--- config.mk ---
export PLATFORM = asap7
export DESIGN_NAME = pattern_101_tx
export DESIGN_NICKNAME = d
export VERILOG_FILES = /design/src/rtl/pattern_101_tx.sv
export SDC_FILE = /design/constraint.sdc
export NUM_CORES = 1
export LEC_CHECK = 0
export BUFFER_PORTS_ARGS = -buffer_cell BUFx2_ASAP7_75t_R
export CORE_MARGIN = 1.5
export CORE_UTILIZATION = 38
export CORNER = TC
export CTS_CLUSTER_SIZE = 24
export DETAILED_ROUTE_END_ITERATION = 8
export GPL_ROUTABILITY_DRIVEN = 0
export SKIP_LAST_GASP = 1
export SYNTH_ARGS = -nofsm -noshare
export SYNTH_HDL_FRONTEND = slang
export SYNTH_SLANG_ARGS = --single-unit
--- constraint.sdc ---
# times in ps, capacitances in fF
create_clock -name clock -period 410 [get_ports clock]
set_input_delay 82 -clock clock [delete_from_list [all_inputs] [get_ports clock]]
set_output_delay 82 -clock clock [all_outputs]
set_load 10 [all_outputs]
--- src/rtl/pattern_101_tx.sv ---
// Serial frame transmitter: preamble 1,0,1, payload MSB first,
// optional even parity, then a run of trailing zero guard bits.
module pattern_101_tx #(
    parameter int DATA_WIDTH = 8,
    parameter int PARITY_EN  = 1,
    parameter int GUARD_BITS = 2
) (
    input  logic                  clock,
    input  logic                  reset,
    input  logic [DATA_WIDTH-1:0] iDATA,
    input  logic                  iVALID,
    output logic                  oREADY,
    output logic                  oOUT,
    output logic                  oBUSY,
    output logic                  oDONE
);

    localparam int MAXC = (DATA_WIDTH > GUARD_BITS) ? DATA_WIDTH : GUARD_BITS;
    localparam int CW   = $clog2(MAXC + 1);

    localparam logic [CW-1:0] DATA_LAST  = CW'(DATA_WIDTH - 1);
    localparam logic [CW-1:0] GUARD_LAST = CW'(GUARD_BITS - 1);

    typedef enum logic [2:0] {
        IDLE,
        PRE,
        DATA,
        PAR,
        GUARD
    } state_t;

    state_t                  state_q;
    logic [DATA_WIDTH-1:0]   shift_q;
    logic [CW-1:0]           cnt_q;
    logic                    par_q;
    logic                    out_q;
    logic                    done_q;

    // Ready is purely a function of state and reset, never of iVALID.
    assign oREADY = (state_q == IDLE) && reset;
    assign oBUSY  = (state_q != IDLE);
    assign oOUT   = out_q;
    assign oDONE  = done_q;

    // Frame sequencer; every serial bit and the done pulse are registered here.
    always_ff @(posedge clock) begin
        if (!reset) begin
            state_q <= IDLE;
            shift_q <= '0;
            cnt_q   <= '0;
            par_q   <= 1'b0;
            out_q   <= 1'b0;
            done_q  <= 1'b0;
        end else begin
            done_q <= 1'b0;
            unique case (state_q)
                IDLE: begin
                    out_q <= 1'b0;
                    cnt_q <= '0;
                    if (iVALID) begin
                        shift_q <= iDATA;
                        par_q   <= 1'b0;
                        out_q   <= 1'b1;
                        state_q <= PRE;
                    end
                end
                PRE: begin
                    if (cnt_q == '0) begin
                        out_q <= 1'b0;
                        cnt_q <= CW'(1);
                    end else begin
                        out_q   <= 1'b1;
                        cnt_q   <= '0;
                        state_q <= DATA;
                    end
                end
                DATA: begin
                    // Parity accumulates from the captured copy as it shifts out.
                    out_q   <= shift_q[DATA_WIDTH-1];
                    par_q   <= par_q ^ shift_q[DATA_WIDTH-1];
                    shift_q <= shift_q << 1;
                    if (cnt_q == DATA_LAST) begin
                        cnt_q   <= '0;
                        state_q <= (PARITY_EN != 0) ? PAR : GUARD;
                    end else begin
                        cnt_q <= cnt_q + CW'(1);
                    end
                end
                PAR: begin
                    out_q   <= par_q;
                    state_q <= GUARD;
                end
                GUARD: begin
                    out_q <= 1'b0;
                    if (cnt_q == GUARD_LAST) begin
                        cnt_q   <= '0;
                        done_q  <= 1'b1;
                        state_q <= IDLE;
                    end else begin
                        cnt_q <= cnt_q + CW'(1);
                    end
                end
                default: begin
                    out_q   <= 1'b0;
                    cnt_q   <= '0;
                    state_q <= IDLE;
                end
            endcase
        end
    end

endmodule
After elaboration in Yosys (flattened, before gate mapping)

Index checks and enable logic that the tools add are counted.

$add $sub $neg: 1
Multiply operators: 0
Divide/modulo/power cells: 0
$lt $le $gt $ge: 0
Eq/ne operators: 10
Shift-type cells: 0
Muxes and demuxes: 17
Bitwise operators: 1
Reduce and logical (&&, ||, !) cells: 8

Operator list:

| kind                                                 | number |
|---|---|
| case mux 4 bit (4 select lines)                      | 1 |
| case mux 8 bit (2 select lines)                      | 1 |
| case mux 3 bit (5 select lines)                      | 1 |
| two-way mux 3 bit                                    | 4 |
| two-way mux 4 bit                                    | 2 |
| two-way mux 8 bit                                    | 1 |
| inequality test 2 bit (second input constant)        | 4 |
| equality test 3 x 2 -> 1 bit (second input constant) | 2 |
| two-way mux 1 bit                                    | 5 |
| adder 4 x 1 -> 4 bit (second input constant)         | 1 |
| equality test 4 x 1 -> 1 bit (second input constant) | 1 |
| equality test 4 x 3 -> 1 bit (second input constant) | 1 |
| zero test 4 bit                                      | 1 |
| case mux 1 bit (4 select lines)                      | 1 |
| AND reduction 2 bit                                  | 2 |
| AND reduction 4 bit                                  | 1 |
| equality test 3 x 1 -> 1 bit (second input constant) | 1 |
| equality test 3 bit (second input constant)          | 1 |
| zero test 3 bit                                      | 1 |
| nonzero test 3 bit                                   | 1 |
| case mux 1 bit (2 select lines)                      | 1 |
| nonzero test 2 bit                                   | 1 |
| logical AND 1 bit                                    | 1 |
| XOR 1 bit                                            | 1 |

Register bits after elaboration: 18
Bits in latches: 0
Memory bits (writable): 0
Bits in read-only memories: 0
Input bits: 11
Output and inout port bits: 4
Word-level logic and storage cells: 43
Memories kept: 0

Longest topological paths before layout

Depth after elaboration: 3
Depth in mapped cells: 7
Depth with buffers taken out: 5

Worst setup path before layout

OpenSTA, ideal clock, no wires.

Path kind: flip-flop to output port
Start: register state_q[1]
End: output oBUSY
Data arrival time: 172.4 ps
Required time: 328.0 ps
Setup slack: 155.6 ps
Cell stages (with the launch flop): 4
Buffers on the path: 1
Path through: DFFHQNx1 -> BUFx3 -> AND3x1 -> INVx1

Word-level cells in the longest chain between the ends: 1

Ends and longest elaborated chain:

| element                | line | source |
|---|---|---|
| from (decl)            | 32   | `state_t state_q;` |
| from (signal assigned) | 84   | `state_q <= (PARITY_EN != 0) ? PAR : GUARD;` |
| nonzero test 3 bit     | 41   | `assign oBUSY = (state_q != IDLE);` |
| to (decl)              | 14   | `output logic oBUSY,` |

No other way between the ends.

Worst setup path in the final report

Start: register state_q[1]
End: output oREADY

Word-level cells in the longest chain between the ends: 2

Ends and longest elaborated chain:

| element           | line | source |
|---|---|---|
| zero test 3 bit   | 40   | `assign oREADY = (state_q == IDLE) && reset;` |
| logical AND 1 bit | 40   |  |
| to (decl)         | 12   | `output logic oREADY,` |

No other way between the ends.

==> summary by stage <==
Setup path
The source of the critical timing path is state_q[1]. Traced cell by cell, the critical path runs through AND3x1, AND2x2, BUFx2. The capturing element type of the critical path is a primary output. The critical path's slowest cell is DFFHQNx1. The worst flop-to-flop path endpoint is par_q.

The type of the worst setup path is reg2out. The largest fanout of any net on the critical path is 14. In this run the critical register-to-register path is launched from state_q[2].

The number of buffers and inverters on the critical path is 1. The number of cells on the worst reg-to-reg path is 5. The worst endpoint required time is ~330 ps.

The capture point of the critical path is oREADY. The count of cell instances traversed by the critical path is 3. The kind of cell with the highest combined delay on the critical path is flip-flops. STA classifies the critical path startpoint as a flop. The highest cell delay on the worst timing path is between 90 and 100 ps.

Data arrives at the worst endpoint at around 250 ps. The minimum setup slack among reg-to-reg paths is 112 ps.

Route
The number of vias in the routed layout is 1062. After detailed routing, the average wire length per cell comes to about 1.4 um. After the first detailed-routing iteration, the DRC count stood at 34. The DRC violation count after routing is 0. After detailed routing, the total wire length is between 200 and 250 um. The first-pass iteration count of the detailed router is 2.

The residual antenna-violating net count after detailed routing is 0. The average via count per standard cell is ~5.9.

Timing
Setup repair after global routing left no endpoint under its margin. The slew at the pin closest to its max-slew limit is 129 ps. The relative slew slack is 0.597. The part of the cycle the worst path needs is 0.817. The final setup violation count is 0. Derived from the worst setup path, the maximum achievable clock frequency is 2980 MHz. The count of pins over their slew limit is 0. The worst clock skew on the final layout is 3.96 ps.

The number of hold violations in the final report is 0. The setup TNS is 0 ps. The clock period minus final worst setup slack is 335 ps.

Pwr
For this design the ratio of total power to cell area is 13200 nW/um^2. IR analysis of the VDD net gives a maximum drop of between 0.002 and 0.0025 V. The leakage power figure is 14.0 nW.

GRT
For this run, the total global-route usage over all layers was measured as 0.0371. The final global-route overflow total is 0. The first-pass GRT wire length is ~430 um. The number of global-route vias before repair is 1027. Entering global routing, the biggest net connects 20 pins.

Floorplan
The vertical die dimension is 9.28 um. The placeable core area is 37.2 sq um. The initial utilization of the core area, before any placement, comes to 0.403. The floorplan has 22 rows. The total die area is 86.2 sq um. The die is 9.28 um wide.

15 I/O pins were placed.

Clock tree
The clock slew at the register clock pins of the worst setup and hold paths is 30 ps. The clock tree from TritonCTS is done. The quantity of hold-fixing buffers added after cts is 0. At the later pin of the worst-skew pair, clock insertion delay measures roughly 44 ps. The number of setup buffers added after CTS is 0. The number of clock buffers added by TritonCTS is 3. The count of instances resized after the clock tree is built is 0. Clock tree synthesis selected as its root buffer the cell BUFx2. In this run the number of H-tree levels came out at 1. The clock sink total is 18. The maximum buffer depth of the clock tree is 2.

Layout
Measured on the finished design, the core utilization comes to 0.451. The final cell count without fillers is 179. The number of antenna diodes in the final layout is 0.

Leaving out fill and tap cells, the most frequent cells in the layout are DFFHQNx1, AO21x1, BUFx2. The layout net count is 148. The total of fill cells in the finished design is roughly 200. The most common library cell in the layout ignoring fill and taps is DFFHQNx1.

The area occupied by registers is 5.25 sq um. The fraction of layout cells with a size suffix above 1 is 0.333. The synthesis-to-finish area growth is 12.0%. Summing all multi-input logic gate instances after layout gives 8.35 sq um.

Yosys
The post-synthesis cell type count is 26. In this run the cell area of the synthesized design comes to 15.0 sq um. For this run, the register share of the synthesized area comes to 0.350. The number of nets handed over by synthesis was 137. In this run, synthesis produced a sequential element count of 18.

The average cell area after synthesis is 0.119 sq um. The synthesis warning total is 1. The synthesized instance count is 126.

Placed design
Summed over all nets, the half-perimeter wirelength after detailed placement is about 180 um. In this run the tool buffered the top-level ports with 14 buffer cells. Including well taps, the total number of placed cells is roughly 180.

Job
The count of maximum capacitance violations is 0.

Hold path
In this run the worst hold path is classified as in2reg.

Status
The run finished with clean final reports.
-- synth_stat cells, drive strengths merged --
| master | count | area share |
|---|---|---|
| DFFHQN | 18 | 0.35 |
| AO21 | 17 | 0.099 |
| INV | 15 | 0.045 |
| OA211 | 12 | 0.093 |
| AND3 | 11 | 0.064 |
| NOR2 | 10 | 0.058 |
| NAND2 | 9 | 0.056 |
| BUF | 8 | 0.049 |
| AND2 | 7 | 0.041 |
| OA21 | 3 | 0.020 |
| OR3 | 3 | 0.017 |
| AND4 | 2 | 0.015 |
| AOI21 | 2 | 0.016 |
| OR2 | 2 | 0.012 |
| AO22 | 1 | 0.0087 |
| AO32 | 1 | 0.0078 |
| AOI211 | 1 | 0.012 |
| OAI21 | 1 | 0.0078 |
| OR4 | 1 | 0.0068 |
| XNOR2 | 1 | 0.012 |
| XOR2 | 1 | 0.011 |
-- worst min path at each step --
| stage | startpoint | to | depth (start not counted) |
|---|---|---|---|
| after global routing | iDATA[0] | shift_q[0] | 3 |
| after global placement | cnt_q[2] | cnt_q[2] | 2 |
| after CTS | iDATA[0] | shift_q[0] | 3 |
| after detailed placement | cnt_q[2] | cnt_q[2] | 2 |
| final | iDATA[0] | shift_q[0] | 3 |
| after floorplan | cnt_q[2] | cnt_q[2] | 2 |
-- layout make-up --
| class | instances | share of cell area |
|---|---|---|
| multi-input combinational | 85 | 0.497 |
| sequential | 18 | 0.312 |
| tap | 44 | 0.0764 |
| timing repair buffer | 14 | 0.0608 |
| inverter | 15 | 0.0399 |
| clock buffer | 3 | 0.0130 |
-- report_power, final --
| part | switching [W] | internal (W) |
|---|---|---|
| Clock | 0.0000147 | 0.00000765 |
| Combinational | 0.0000592 | 0.0000491 |
| Sequential | 0.0000177 | 0.0000735 |
-- registers in the layout, summed over array words and instances, names as in the netlist --
name     count
cnt_q        4
oDONE        1
oOUT         1
par_q        1
shift_q      8
state_q      3
-- per-stage QoR --
stage	hold slack [ps]	power [W]	setup slack, ps	cell area (sq um)
after floorplan	72.4	0.000197	156	15.0
after global placement	76.2	0.000201	121	16.6
after detailed placement	77.2	0.000202	117	16.6
after CTS	74.0	0.000223	75.2	16.8
after global routing	72.2	0.000231	68.5	16.8
final	75.4	0.000222	74.9	16.8
-- layer usage --
metal | routed length (um) | share of wire | global-route usage | vias up
M4 | 19 | 0.077 | 0.0127 | 13
M7 | 0 | 0 | 0 | -
M6 | 0 | 0 | 0 | 0
M5 | 10 | 0.040 | 0.0151 | 0
M3 | 112 | 0.45 | 0.0670 | 60
M1 | - | - | - | 445
M2 | 105 | 0.43 | 0.0866 | 544
-- worst register-to-register path: stages, from the launching register on --
cell	delay (ps)
DFFHQNx1	89
NAND2x2	36
AO21x1	70
NOR2x1	36
XNOR2x1	27
OA211x2	36
-- kinds of logic (layout without fill, tap and decap cells) --
logic type                count (synthesis)  after routing  synth area share
xor gates and xnor gates                  2              2            0.0224
AOI/OAI and AO/OA                        38             38             0.264
buffers and inverters                    23             32            0.0933
DFF                                      18             18             0.350
and+or+nand+nor                          45             45             0.270
Note: power is estimated with default switching activity, not from simulation.
